## src/rtl/demux2_stream.sv

```systemverilog
// demux2_stream: registered 1-to-2 stream demultiplexer.
// A single valid/ready input stream is steered word by word to one of two
// output streams by in_sel. Each output has its own DEPTH-entry FIFO, so a
// stalled consumer only blocks input words that are routed to it.
//
// Ports:
//   clk, rst                 rising-edge clock, async active-high reset
//   in_valid/in_ready        input handshake (in_ready depends on in_sel)
//   in_data, in_sel          input word and destination (0 = out0, 1 = out1)
//   outN_valid/outN_ready    output handshake per destination
//   outN_data                head of the destination FIFO (registered storage)
//   cnt0, cnt1               words accepted toward each output, wrapping
module demux2_stream #(
  parameter int WIDTH = 8,
  parameter int DEPTH = 2,
  parameter int CNT_W = 16
) (
  input  logic             clk,
  input  logic             rst,
  input  logic             in_valid,
  output logic             in_ready,
  input  logic [WIDTH-1:0] in_data,
  input  logic             in_sel,
  output logic             out0_valid,
  input  logic             out0_ready,
  output logic [WIDTH-1:0] out0_data,
  output logic             out1_valid,
  input  logic             out1_ready,
  output logic [WIDTH-1:0] out1_data,
  output logic [CNT_W-1:0] cnt0,
  output logic [CNT_W-1:0] cnt1
);

  // Pointers carry one extra wrap bit so full and empty are distinguishable.
  localparam int AW = $clog2(DEPTH);
  localparam logic [AW:0]      FULL_OCC = (AW + 1)'(DEPTH);
  localparam logic [AW:0]      PTR_ONE  = (AW + 1)'(1);
  localparam logic [CNT_W-1:0] CNT_ONE  = CNT_W'(1);

  logic [AW:0]      wr_ptr [2];
  logic [AW:0]      rd_ptr [2];
  logic [WIDTH-1:0] mem    [2][DEPTH];
  logic [CNT_W-1:0] cnt    [2];

  logic [AW:0] occ [2];
  logic [1:0]  full;
  logic [1:0]  valid;
  logic [1:0]  push;
  logic [1:0]  pop;
  logic [1:0]  rdy;

  assign rdy = {out1_ready, out0_ready};

  always_comb begin
    for (int i = 0; i < 2; i++) begin
      occ[i]   = wr_ptr[i] - rd_ptr[i];
      full[i]  = (occ[i] == FULL_OCC);
      valid[i] = (occ[i] != '0);
    end
  end

  // No pop-through: a full FIFO refuses the word even if it drains this cycle.
  assign in_ready = !full[in_sel];

  always_comb begin
    push = 2'b00;
    if (in_valid && in_ready) begin
      push = in_sel ? 2'b10 : 2'b01;
    end
  end

  assign pop = valid & rdy;

  always_ff @(posedge clk or posedge rst) begin
    if (rst) begin
      for (int i = 0; i < 2; i++) begin
        wr_ptr[i] <= '0;
        rd_ptr[i] <= '0;
        cnt[i]    <= '0;
        for (int j = 0; j < DEPTH; j++) begin
          mem[i][j] <= '0;
        end
      end
    end else begin
      for (int i = 0; i < 2; i++) begin
        if (push[i]) begin
          mem[i][wr_ptr[i][AW-1:0]] <= in_data;
          wr_ptr[i] <= wr_ptr[i] + PTR_ONE;
          cnt[i]    <= cnt[i] + CNT_ONE;
        end
        if (pop[i]) begin
          rd_ptr[i] <= rd_ptr[i] + PTR_ONE;
        end
      end
    end
  end

  assign out0_valid = valid[0];
  assign out1_valid = valid[1];
  assign out0_data  = mem[0][rd_ptr[0][AW-1:0]];
  assign out1_data  = mem[1][rd_ptr[1][AW-1:0]];
  assign cnt0       = cnt[0];
  assign cnt1       = cnt[1];

endmodule

```

## config.mk

```make
export PLATFORM = ihp-sg13g2
export DESIGN_NAME = demux2_stream
export DESIGN_NICKNAME = d
export VERILOG_FILES = /design/src/rtl/demux2_stream.sv
export SDC_FILE = /design/constraint.sdc
export NUM_CORES = 1
export LEC_CHECK = 0
export CAP_MARGIN = 20
export CELL_PAD_IN_SITES_DETAIL_PLACEMENT = 1
export CELL_PAD_IN_SITES_GLOBAL_PLACEMENT = 1
export CORE_MARGIN = 20
export CORE_UTILIZATION = 46
export CTS_BUF_LIST = sg13g2_buf_16
export DETAILED_ROUTE_END_ITERATION = 8
export DONT_BUFFER_PORTS = 1
export GPL_ROUTABILITY_DRIVEN = 0
export HOLD_SLACK_MARGIN = 0.08
export PLACE_DENSITY_LB_ADDON = 0.1
export SYNTH_ARGS = -nofsm -noshare
export SYNTH_HDL_FRONTEND = slang
export SYNTH_SLANG_ARGS = --single-unit
```

## constraint.sdc

```tcl
create_clock -name clk -period 1.85 [get_ports clk]
set_clock_uncertainty 0.15 [all_clocks]
set_input_delay 0.37 -clock clk [delete_from_list [all_inputs] [get_ports clk]]
set_output_delay 0.37 -clock clk [all_outputs]
set_load 0.05 [all_outputs]
```

# Word-level counts from Yosys, hierarchy flattened

Cells that the tools add are included.

Add/subtract/negate cells: 8
$lt $le $gt $ge: 7
Equality and inequality tests: 2
Muxes and demuxes: 16
Bitwise logic cells: 5
Reductions and logical operators: 6

Operator list:

| cell                                                        | number |
|---|---|
| 2-to-1 mux 8 bit                                            | 8 |
| adder 16 x 1 -> 16 bit (second input constant)              | 2 |
| bitwise mux 16 bit                                          | 2 |
| demux 8 bit (select 1 bit)                                  | 2 |
| adder 2 x 1 -> 2 bit (second input constant)                | 4 |
| greater-or-equal comparator 2 bit (second input constant)   | 4 |
| inverter 1 -> 2 bit                                         | 4 |
| equality test 2 bit (second input constant)                 | 2 |
| less-than comparator 2 x 1 -> 1 bit (second input constant) | 2 |
| 2-to-1 mux 2 bit                                            | 2 |
| nonzero test 2 bit                                          | 2 |
| subtractor 2 bit                                            | 2 |
| logical AND 1 bit                                           | 3 |
| bitwise AND 2 bit                                           | 1 |
| less-than comparator 1 x 2 -> 1 bit (second input constant) | 1 |
| 2-to-1 mux 1 bit                                            | 2 |
| zero test 1 bit                                             | 1 |

Register bits: 72
Bits of input ports: 14
Output and inout bits: 51
Logic and storage cells: 54

# Longest topological paths before layout

Gate-level depths: netlist of the first run.

Word-level depth: 7
Depth in mapped cells: 6
Gate-level depth less buffers: 5

# Worst setup path before layout of the first run

No wires, ideal clock.

Path kind: input port to flip-flop
From: in in_valid
To: reg cnt, in the netlist cnt1[11]
Library setup time: 0.130 ns
Arrival time: 1.077 ns
Required time: 1.570 ns
Path slack: 0.493 ns
Stages: 6
Buffers on the path: 1
Path through: nand2_1 -> a21oi_2 -> and4_1 -> buf_8 -> nand4_1 -> xnor2_1

Word-level cells in the longest chain between the ends: 2

Ends and longest elaborated chain:

| element                       | RTL line | RTL |
|---|---|---|
| start, declared               | 20       | `input logic in_valid,` |
| logical AND 1 bit             | 67       | `if (in_valid && in_ready) begin` |
| 2-to-1 mux 2 bit              | 67       |  |
| end signal, assigned by index | 89       | `cnt[i] <= cnt[i] + CNT_ONE;` |
| end, declared                 | 43       | `logic [CNT_W-1:0] cnt [2];` |

Every way passes these cells.
A chain may end at the register's enable or synchronous reset.

# Worst setup path after layout of the first run

From: reg rd_ptr[0] (netlist bit)
To: out out1_data[3]

Word-level cells in the longest chain between the ends: 4

Ends and longest elaborated chain:

| element                                             | RTL line | RTL |
|---|---|---|
| start, declared                                     | 41       | `logic [AW:0] rd_ptr [2];` |
| start signal, assigned by index                     | 92       | `rd_ptr[i] <= rd_ptr[i] + PTR_ONE;` |
| inverter 1 -> 2 bit (implied by the code)           | 101      | `assign out1_data = mem[1][rd_ptr[1][AW-1:0]];` |
| 2-to-1 mux 8 bit (implied by the code) (3 in a row) | 101      |  |
| end, declared                                       | 29       | `output logic [WIDTH-1:0] out1_data,` |

Every way passes these cells. The select of a mux whose other input is x is not followed.

==> impl_summary.log, run 1 <==
INFO  metric synth-seq-cells = 72
INFO  metric synth-seq-area-share = 61.48%
INFO  metric die-width = 151.7 um
INFO  metric yosys_warnings = 1
INFO  metric n_tap_cell = 0
INFO  metric area_growth = 17.55%
INFO  metric detail_route.iter0.violations = 66
INFO  metric cts.hold.buffers_added = 0
INFO  metric max_freq = 612.4 MHz
INFO  metric ctsHtreeMaxLevel = 4
INFO  metric grtUsageTotal = 6.167%
INFO  metric rsz0062_at_grt = false
INFO  metric layout.nets = 304
INFO  metric synth.lib_cells_used.distinct = 22
INFO  metric min_period = 1.633 ns
INFO  metric insertedDiodeCount = 0
INFO  metric finalSetupViolations = 0
INFO  metric largest_net_degree_at_the_start_of_global_routing = 17
INFO  metric initial_utilization = 48.68%
INFO  metric post-cts-setup-buffers = 0
INFO  metric final-hold-violation-count = 0
INFO  metric slew_headroom = 84.09%
INFO  metric port_buffers = 0
INFO  metric endpoint_arrival_time_on_the_critical_path = 1.11 ns
INFO  metric tritoncts = done
INFO  metric worst_tran_pin_value = 0.3988 ns
INFO  metric period_share = 88.26%
INFO  metric route.final.wire_length = 9.924 mm
INFO  metric post_cts_resize_count = 0
INFO  metric postSynthNetCount = 256
INFO  metric holdCritPathClass = in2reg
INFO  metric top_level_ports = 65
INFO  metric clock_sink_total = 72
INFO  metric synth_top_area_cell = dfrbpq_1
INFO  metric p_leak = 342.0 nW
INFO  metric final_core_utilization = 57.22%
INFO  metric detail_route.drc_violations = 0
INFO  metric synth.top_cell.area_share = 61.48%
INFO  metric grt_first_pass_wirelength = 15.47 mm
INFO  metric outcome = complete, but fails checks
INFO  metric synth_top_cells_by_count = 72 x dfrbpq_1, 48 x mux2_1, 28 x xnor2_1
INFO  metric die_height = 151.7 um
INFO  metric drt_pass1_iterations = 6
INFO  metric first_global_vias = 2097
INFO  metric vias = 1857
INFO  metric syn-cell-area = 5737 sq um
INFO  metric syn-instance-count = 242
INFO  metric antenna_found_initial = 0
INFO  metric dpl.hpwl = 7.744 mm
INFO  metric cts.root.buffer_cell = buf_16
INFO  metric dominantRegCellSynth = dfrbpq_1
INFO  metric pins_over_their_fanout_limit = 1
INFO  metric placeableCoreArea = 11790 sq um
INFO  metric final-max-slew-violation-count = 0
INFO  metric floorplan.die_area = 23010 sq um
INFO  metric critical_path.endpoint_type = output port
INFO  metric post_drt_via_cell_ratio = 6.274
INFO  metric timing.setup.critical_path_class = reg2out
INFO  metric drt-wirelength-per-cell = 33.53 um
INFO  metric maxCapViolCount = 0
INFO  metric yosys.cell_count.top_type = dfrbpq_1
INFO  metric synth.area.top_cells = dfrbpq_1 61%, mux2_1 15%, xnor2_1 7.1%
INFO  metric required = 1.33 ns
INFO  metric finalSetupTns = 0 ns
INFO  metric route.antenna.remaining_nets = 0
INFO  metric crit_path_start_kind = register
INFO  metric failed_checks = max-fanout violations
INFO  metric grt_overflow = 0
INFO  metric drive_gt1_share = 7.432%
INFO  metric cts-buffers-inserted = 17
INFO  metric path_max_fanout = 6
INFO  metric clk_pin_slew_worst_paths = 0.02 ns
INFO  metric count_of_standard_cell_rows = 28
INFO  metric p_per_area = 1002 nW/um^2
INFO  metric r2r_cells = 6
INFO  metric synth.avg_cell_area = 23.71 sq um
INFO  metric peakVddDrop = 7.267 mV
INFO  metric hold_path_depth = 2
INFO  metric worstSkewPairLatency = 0.21 ns
INFO  metric buffer_levels_on_the_longest_clock_path = 2
[worst max-delay path: stages, from the launching register on]
cell      delay (ns)
dfrbpq_1        0.18
buf_1           0.18
buf_1           0.21
mux2_1          0.33
[metal layers]
layer   GRT usage [%]  part of all wire [%]  vias to the layer above  wire [um]
Metal5              0                  0.22                        -         22
Metal4              0                  0.76                        5         75
Metal3          9.569                    44                       14       4332
Metal1              -                     -                      977          -
Metal2          15.85                    55                      861       5493
[registers in the layout (all words and copies together) (netlist names)]
signal  cells
mem        32
cnt0       16
cnt1       16
rd_ptr      4
wr_ptr      4
[per-stage QoR]
step           total power, mW  setup slack (ns)  area (sq um)  instances  hold slack, ns
6_report                 6.759            0.2172          6744        296          0.1271
5_1_grt                  7.008            0.1292          6744        296          0.1226
4_1_cts                  6.838            0.1642          6744        296          0.1105
3_5_place_dp             4.961            0.1845          5929        271          0.1398
3_3_place_gp             4.896            0.2407          5929        271          0.1296
2_1_floorplan            4.603            0.4932          5739        242          0.1184
[worst paths after layout]
| kind | startpoint | to | slack [ns] |
|---|---|---|---|
| setup / recovery | rd_ptr[0] | out1_data[3] | 0.22 |
| hold / removal | out1_ready | rd_ptr[0] | 0.13 |
| setup reg to reg | wr_ptr[0] | cnt1[11] | 0.28 |
| hold reg to reg | wr_ptr[3] | wr_ptr[3] | 0.14 |
| max in group asynchronous | rst | mem[31] | 0.84 |
| min in group asynchronous | rst | mem[5] | 0.20 |
[cell usage in the layout, fill, tap and decap left out, drive strengths merged, types with 6 or more instances in the layout]
master  instances
xor2           16
dfrbpq         72
mux2           48
inv            16
nand2          16
nor2            7
buf            54
nor3            6
xnor2          28
nand3          11
[power breakdown]
group	switching, mW	total [mW]	internal, mW
clock network	0.519	1.85	1.34
registers	0.203	3.07	2.87
logic	1.21	1.83	0.622
[logic make-up after synthesis]
group | Yosys count | synth area share [%]
simple gates | 59 | 9.298
mux | 48 | 15.18
flops | 72 | 61.48
buf+inv | 16 | 2.245
compound gates | 3 | 0.6641
xor+xnor | 44 | 11.13
[cell type report]
class | count | area [sq um]
multi-input cells | 154 | 2081
repair buffers | 37 | 275.8
inverters | 8 | 45.36
clock buffers | 17 | 771.1
fillers | 662 | 5042
clock inverters | 8 | 43.55
flip-flops and latches | 72 | 3527
Note: power is estimated with default switching activity, not from simulation.
==> run 2, diff against run 1 <==
--- a/config.mk
+++ b/config.mk
@@ -8,9 +8,10 @@
 export CAP_MARGIN = 20
 export CELL_PAD_IN_SITES_DETAIL_PLACEMENT = 1
 export CELL_PAD_IN_SITES_GLOBAL_PLACEMENT = 1
-export CORE_MARGIN = 20
+export CORE_MARGIN = 25
 export CORE_UTILIZATION = 46
 export CTS_BUF_LIST = sg13g2_buf_16
+export CTS_CLUSTER_SIZE = 4
 export DETAILED_ROUTE_END_ITERATION = 8
 export DONT_BUFFER_PORTS = 1
 export GPL_ROUTABILITY_DRIVEN = 0
==> run 2 against run 1 <==
Compared with the run above:
- the flow still finishes with violations (max-fanout violations)
- sequential share of layout area did not move
- critical path depth fell by 1
- fmax rose by 3.5%
- register-to-register slack improved by 0.03 ns
- worst setup slack improved by 0.055 ns
- non-clock buffer count did not move
- largest power group unchanged
==> impl_summary.log, run 2 (synthesis gave the netlist of run 1 again) <==
INFO  metric n_tap_cell = 0
INFO  metric clk_pin_slew_worst_paths = 0.02 ns
INFO  metric final-max-slew-violation-count = 0
INFO  metric antenna_found_initial = 0
INFO  metric min_period = 1.577 ns
INFO  metric slew_headroom = 84.65%
INFO  metric floorplan.die_area = 26140 sq um
INFO  metric layout.nets = 304
INFO  metric die-width = 161.7 um
INFO  metric flip_flop_count_of_the_largest_register_all_copies_and_words_added = 32
INFO  metric dpl.hpwl = 7.564 mm
INFO  metric wl_metal3 = 4.600 mm
INFO  metric failed_checks = max-fanout violations
INFO  metric top_level_ports = 65
INFO  metric period_share = 85.27%
INFO  metric layout.area.seq = 3527 sq um
INFO  metric port_buffers = 0
INFO  metric post-cts-setup-buffers = 0
INFO  metric holdCritPathClass = reg2reg
INFO  metric endpoint_arrival_time_on_the_critical_path = 1.06 ns
INFO  metric timing.setup.critical_path_class = reg2out
INFO  metric ctsHtreeMaxLevel = 4
INFO  metric layout.cells.most_common_list = 72 x dfrbpq_1, 48 x mux2_1, 33 x buf_1, 28 x xnor2_1, 17 x buf_16
INFO  metric highest_layer = Metal4
INFO  metric maxCapViolCount = 0
INFO  metric largest_net_degree_at_the_start_of_global_routing = 17
INFO  metric layout.cells.most_common = dfrbpq_1
INFO  metric grtUsageTotal = 5.499%
INFO  metric max_freq = 633.9 MHz
INFO  metric vias = 1836
INFO  metric largest_register = mem
INFO  metric hold_path_end = rd_ptr[1]
INFO  metric r2r_cells = 6
INFO  metric worstSkewPairLatency = 0.20 ns
INFO  metric crit_path_start_kind = register
INFO  metric buffer_levels_on_the_longest_clock_path = 2
INFO  metric hold_path_depth = 1
INFO  metric cts.hold.buffers_added = 0
INFO  metric timing.hold.ws = 0.1379 ns
INFO  metric route.antenna.remaining_nets = 0
INFO  metric cts-buffers-inserted = 17
INFO  metric worst_tran_pin_value = 0.3849 ns
INFO  metric finalSetupViolations = 0
INFO  metric p_total = 6.751 mW
INFO  metric post_cts_resize_count = 0
INFO  metric drt_pass1_iterations = 4
INFO  metric p_leak = 368.1 nW
INFO  metric grt_overflow = 0
INFO  metric peakVddDrop = 6.906 mV
INFO  metric route.final.wire_length = 9.920 mm
INFO  metric r2r_end = mem[14]
INFO  metric clock_sink_total = 72
INFO  metric initial_utilization = 47.20%
INFO  metric p_per_area = 1001 nW/um^2
INFO  metric post_drt_via_cell_ratio = 6.203
INFO  metric hp-start = rd_ptr[1]
INFO  metric critical_path.endpoint_type = output port
INFO  metric multi_input_comb_area = 2081 sq um
INFO  metric cts.root.buffer_cell = buf_16
INFO  metric drive_gt1_share = 8.446%
INFO  metric drt-wirelength-per-cell = 33.51 um
INFO  metric area_growth = 17.55%
INFO  metric rsz0062_at_grt = false
INFO  metric finalSetupTns = 0 ns
INFO  metric count_of_standard_cell_rows = 29
INFO  metric layout.filler_cells = 697
INFO  metric final-hold-violation-count = 0
INFO  metric path_max_fanout = 8
INFO  metric die_height = 161.7 um
INFO  metric outcome = complete, but fails checks
INFO  metric required = 1.33 ns
INFO  metric insertedDiodeCount = 0
INFO  metric detailroute.wirelength.metal4 = 46 um
INFO  metric detail_route.iter0.violations = 62
INFO  metric rrSetupSlack = 0.31 ns
INFO  metric placeableCoreArea = 12150 sq um
INFO  metric worstReg2RegStart = wr_ptr[0]
INFO  metric detail_route.drc_violations = 0
INFO  metric first_global_vias = 2082
INFO  metric tritoncts = done
INFO  metric routedLengthmetal2 = 5.272 mm
INFO  metric grt_first_pass_wirelength = 15.59 mm
INFO  metric pins_over_their_fanout_limit = 1
-- run 2: cell count changes in the layout (fill, tap and decap cells not counted) --
cell / previous run / this run
buf_2: 0 / 4
buf_1: 36 / 33
buf_4: 1 / 0
-- run 2: report_power, final --
group	switching, mW	total [mW]	internal [mW]
logic	1.16	1.78	0.614
registers	0.253	3.12	2.87
clock network	0.518	1.85	1.34
-- run 2: critical path, cell delays in order (launching register included) --
cell and delay (ns):
dfrbpq_1 0.22, buf_1 0.27, mux2_1 0.36
-- run 2: per-layer routing --
layer / global-route usage [%] / vias up
Metal5: 0 / -
Metal4: 0 / 0
Metal3: 9.056 / 9
Metal2: 13.41 / 852
Metal1: - / 975
-- run 2: worst max path at each step --
stage	start	endpoint
final	rd_ptr[0]	out1_data[1]
after global routing	rd_ptr[0]	out1_data[0]
after CTS	rd_ptr[0]	out1_data[0]
after detailed placement	in_valid	mem[14]
after global placement	in_valid	mem[9]
after floorplan	in_valid	cnt1[11]
-- run 2: through the flow --
stage	utilization (%)	setup WS, ns	std cells	cell area [sq um]
6_report	55.49	0.2725	296	6744
5_1_grt	55.49	0.1908	296	6744
4_1_cts	55.49	0.2204	296	6744
3_5_place_dp	48.78	0.2936	271	5929
3_3_place_gp	48.78	0.3426	271	5929
2_1_floorplan	-	0.4932	242	5739
-- run 2: cell type report --
type / instances / area share (%)
multi-input cells: 154 / 30.86
clock buffers: 17 / 11.43
flip-flops and latches: 72 / 52.30
repair buffers: 37 / 4.089
inverters: 8 / 0.6726
clock inverters: 8 / 0.6457
==> run 3, diff against run 2 <==
--- a/config.mk
+++ b/config.mk
@@ -8,6 +8,7 @@
 export CAP_MARGIN = 20
 export CELL_PAD_IN_SITES_DETAIL_PLACEMENT = 1
 export CELL_PAD_IN_SITES_GLOBAL_PLACEMENT = 1
+export CORE_ASPECT_RATIO = 1.4
 export CORE_MARGIN = 25
 export CORE_UTILIZATION = 46
 export CTS_BUF_LIST = sg13g2_buf_16
@@ -15,7 +16,6 @@
 export DETAILED_ROUTE_END_ITERATION = 8
 export DONT_BUFFER_PORTS = 1
 export GPL_ROUTABILITY_DRIVEN = 0
-export HOLD_SLACK_MARGIN = 0.08
 export PLACE_DENSITY_LB_ADDON = 0.1
 export SYNTH_ARGS = -nofsm -noshare
 export SYNTH_HDL_FRONTEND = slang
==> run 3 against run 2 <==
Compared with the run above:
- the run still ends with max-fanout violations unresolved
- sequential power about the same
- via count decreased by 0.44%
- core utilization increased by 0.61 points
- first-iteration DRC count decreased by 8.1%
- design area about the same
- worst setup slack got worse by 0.0070 ns
- wire length increased by 0.41%
- non-clock buffer count increased by 1
- clock power about the same
- largest power group unchanged
- global-route usage decreased by 0.062 points
- highest routed layer unchanged
- critical path depth unchanged
==> impl_summary.log, run 3 (synthesis gave the netlist of run 1 again) <==
INFO  metric multi_input_comb_area = 2081 sq um
INFO  metric slew_headroom = 81.34%
INFO  metric post-route-worst-setup-slack = 0.2655 ns
INFO  metric p_leak = 359.4 nW
INFO  metric placement.cell_area = 5933 sq um
INFO  metric area_growth = 17.62%
INFO  metric routedLengthmetal2 = 5.756 mm
INFO  metric die-width = 144.4 um
INFO  metric final-hold-violation-count = 0
INFO  metric cts.root.buffer_cell = buf_16
INFO  metric worst_tran_pin_value = 0.4679 ns
INFO  metric final-max-slew-violation-count = 0
INFO  metric largest_net_degree_at_the_start_of_global_routing = 17
INFO  metric min_period = 1.585 ns
INFO  metric largest_register = mem
INFO  metric holdCritPathClass = in2reg
INFO  metric layout.cells.most_common_list = 72 x dfrbpq_1, 48 x mux2_1, 36 x buf_1, 28 x xnor2_1, 17 x buf_16
INFO  metric post-cts-setup-buffers = 0
INFO  metric ctsHtreeMaxLevel = 4
INFO  metric finalSetupTns = 0 ns
INFO  metric failed_checks = max-fanout violations
INFO  metric crit_path_start_kind = register
INFO  metric drt-wirelength-per-cell = 33.54 um
INFO  metric grtUsagemetal4 = 0%
INFO  metric grt-busiest-layer = Metal2
INFO  metric r2r_cells = 6
INFO  metric r2r_end = cnt1[13]
INFO  metric worstSkewPairLatency = 0.21 ns
INFO  metric top_level_ports = 65
INFO  metric grtUsageTotal = 5.437%
INFO  metric finalSetupViolations = 0
INFO  metric fin_area = 6748 sq um
INFO  metric detail_route.drc_violations = 0
INFO  metric drt_pass1_iterations = 4
INFO  metric pins_over_their_fanout_limit = 1
INFO  metric dpl.hpwl = 7.753 mm
INFO  metric p_total = 6.748 mW
INFO  metric drive_gt1_share = 7.744%
INFO  metric initial_utilization = 47.69%
INFO  metric hp-start = out1_ready
INFO  metric vias = 1828
INFO  metric first_global_vias = 2056
INFO  metric placement.setup.worst_slack = 0.2160 ns
INFO  metric layout.filler_cells = 688
INFO  metric n_tap_cell = 0
INFO  metric worstReg2RegStart = rd_ptr[0]
INFO  metric cts-buffers-inserted = 17
INFO  metric grt_first_pass_wirelength = 15.51 mm
INFO  metric grt.metal2_usage = 14.27%
INFO  metric rsz0062_at_grt = false
INFO  metric endpoint_arrival_time_on_the_critical_path = 1.06 ns
INFO  metric outcome = complete, but fails checks
INFO  metric hold_path_end = rd_ptr[0]
INFO  metric wl_metal3 = 4.196 mm
INFO  metric globalRoutemetal3Util = 8.203%
INFO  metric layout.cells.most_common = dfrbpq_1
INFO  metric required = 1.33 ns
INFO  metric die_height = 182.1 um
INFO  metric tritoncts = done
INFO  metric timing.hold.ws = 0.1312 ns
INFO  metric p_per_area = 1000 nW/um^2
INFO  metric final_core_utilization = 56.09%
INFO  metric detail_route.iter0.violations = 57
INFO  metric rrSetupSlack = 0.27 ns
INFO  metric post_drt_via_cell_ratio = 6.155
INFO  metric floorplan.die_area = 26300 sq um
INFO  metric max_freq = 631.1 MHz
INFO  metric period_share = 85.65%
INFO  metric port_buffers = 0
INFO  metric stdcell_count = 297
INFO  metric placeableCoreArea = 12030 sq um
INFO  metric layout.nets = 305
INFO  metric critical_path.endpoint_type = output port
INFO  metric peakVddDrop = 8.614 mV
INFO  metric route.final.wire_length = 9.961 mm
INFO  metric flip_flop_count_of_the_largest_register_all_copies_and_words_added = 32
INFO  metric path_max_fanout = 7
INFO  metric count_of_standard_cell_rows = 34
INFO  metric clock_sink_total = 72
INFO  metric route.antenna.remaining_nets = 0
INFO  metric post_cts_resize_count = 0
INFO  metric crit_path_start = rd_ptr[0]
INFO  metric cts.hold.buffers_added = 0
INFO  metric hold_path_depth = 2
INFO  metric grt_overflow = 0
INFO  metric timing.setup.critical_path_class = reg2out
INFO  metric clk_pin_slew_worst_paths = 0.02 ns
INFO  metric layout.area.seq = 3527 sq um
INFO  metric maxCapViolCount = 0
INFO  metric antenna_found_initial = 0
INFO  metric dp_cells = 272
INFO  metric insertedDiodeCount = 0
INFO  metric buffer_levels_on_the_longest_clock_path = 2
INFO  metric detailroute.wirelength.metal4 = 9 um
[run 3: layer usage]
metal,share of wire (%),vias up
Metal5,0,-
Metal4,0.090,0
Metal3,42,6
Metal2,58,836
Metal1,-,986
[run 3: layout make-up]
cell class                      count  area share, %
Clock buffer                       17          11.43
Clock inverter                      8         0.6453
Inverter                            8         0.6722
Multi-Input combinational cell    154          30.84
Sequential cell                    72          52.27
Timing Repair Buffer               38          4.141
[run 3: report_power, final]
part / total [mW] / internal [mW] / switching, mW
sequential: 3.11 / 2.87 / 0.239
clock: 1.85 / 1.34 / 0.514
combinational: 1.79 / 0.615 / 1.18
[run 3: worst max path at each step]
| stage | end | slack, ns |
|---|---|---|
| floorplan | cnt1[11] | 0.49 |
| global placement | cnt0[14] | 0.23 |
| detailed placement | cnt0[9] | 0.22 |
| CTS | out0_data[0] | 0.23 |
| global route | cnt1[11] | 0.14 |
| finish | out1_valid | 0.27 |
[run 3: worst max-delay path: stages (launching register included)]
cell and delay (ns):
dfrbpq_1 0.28, xnor2_1 0.21, nand2b_1 0.37
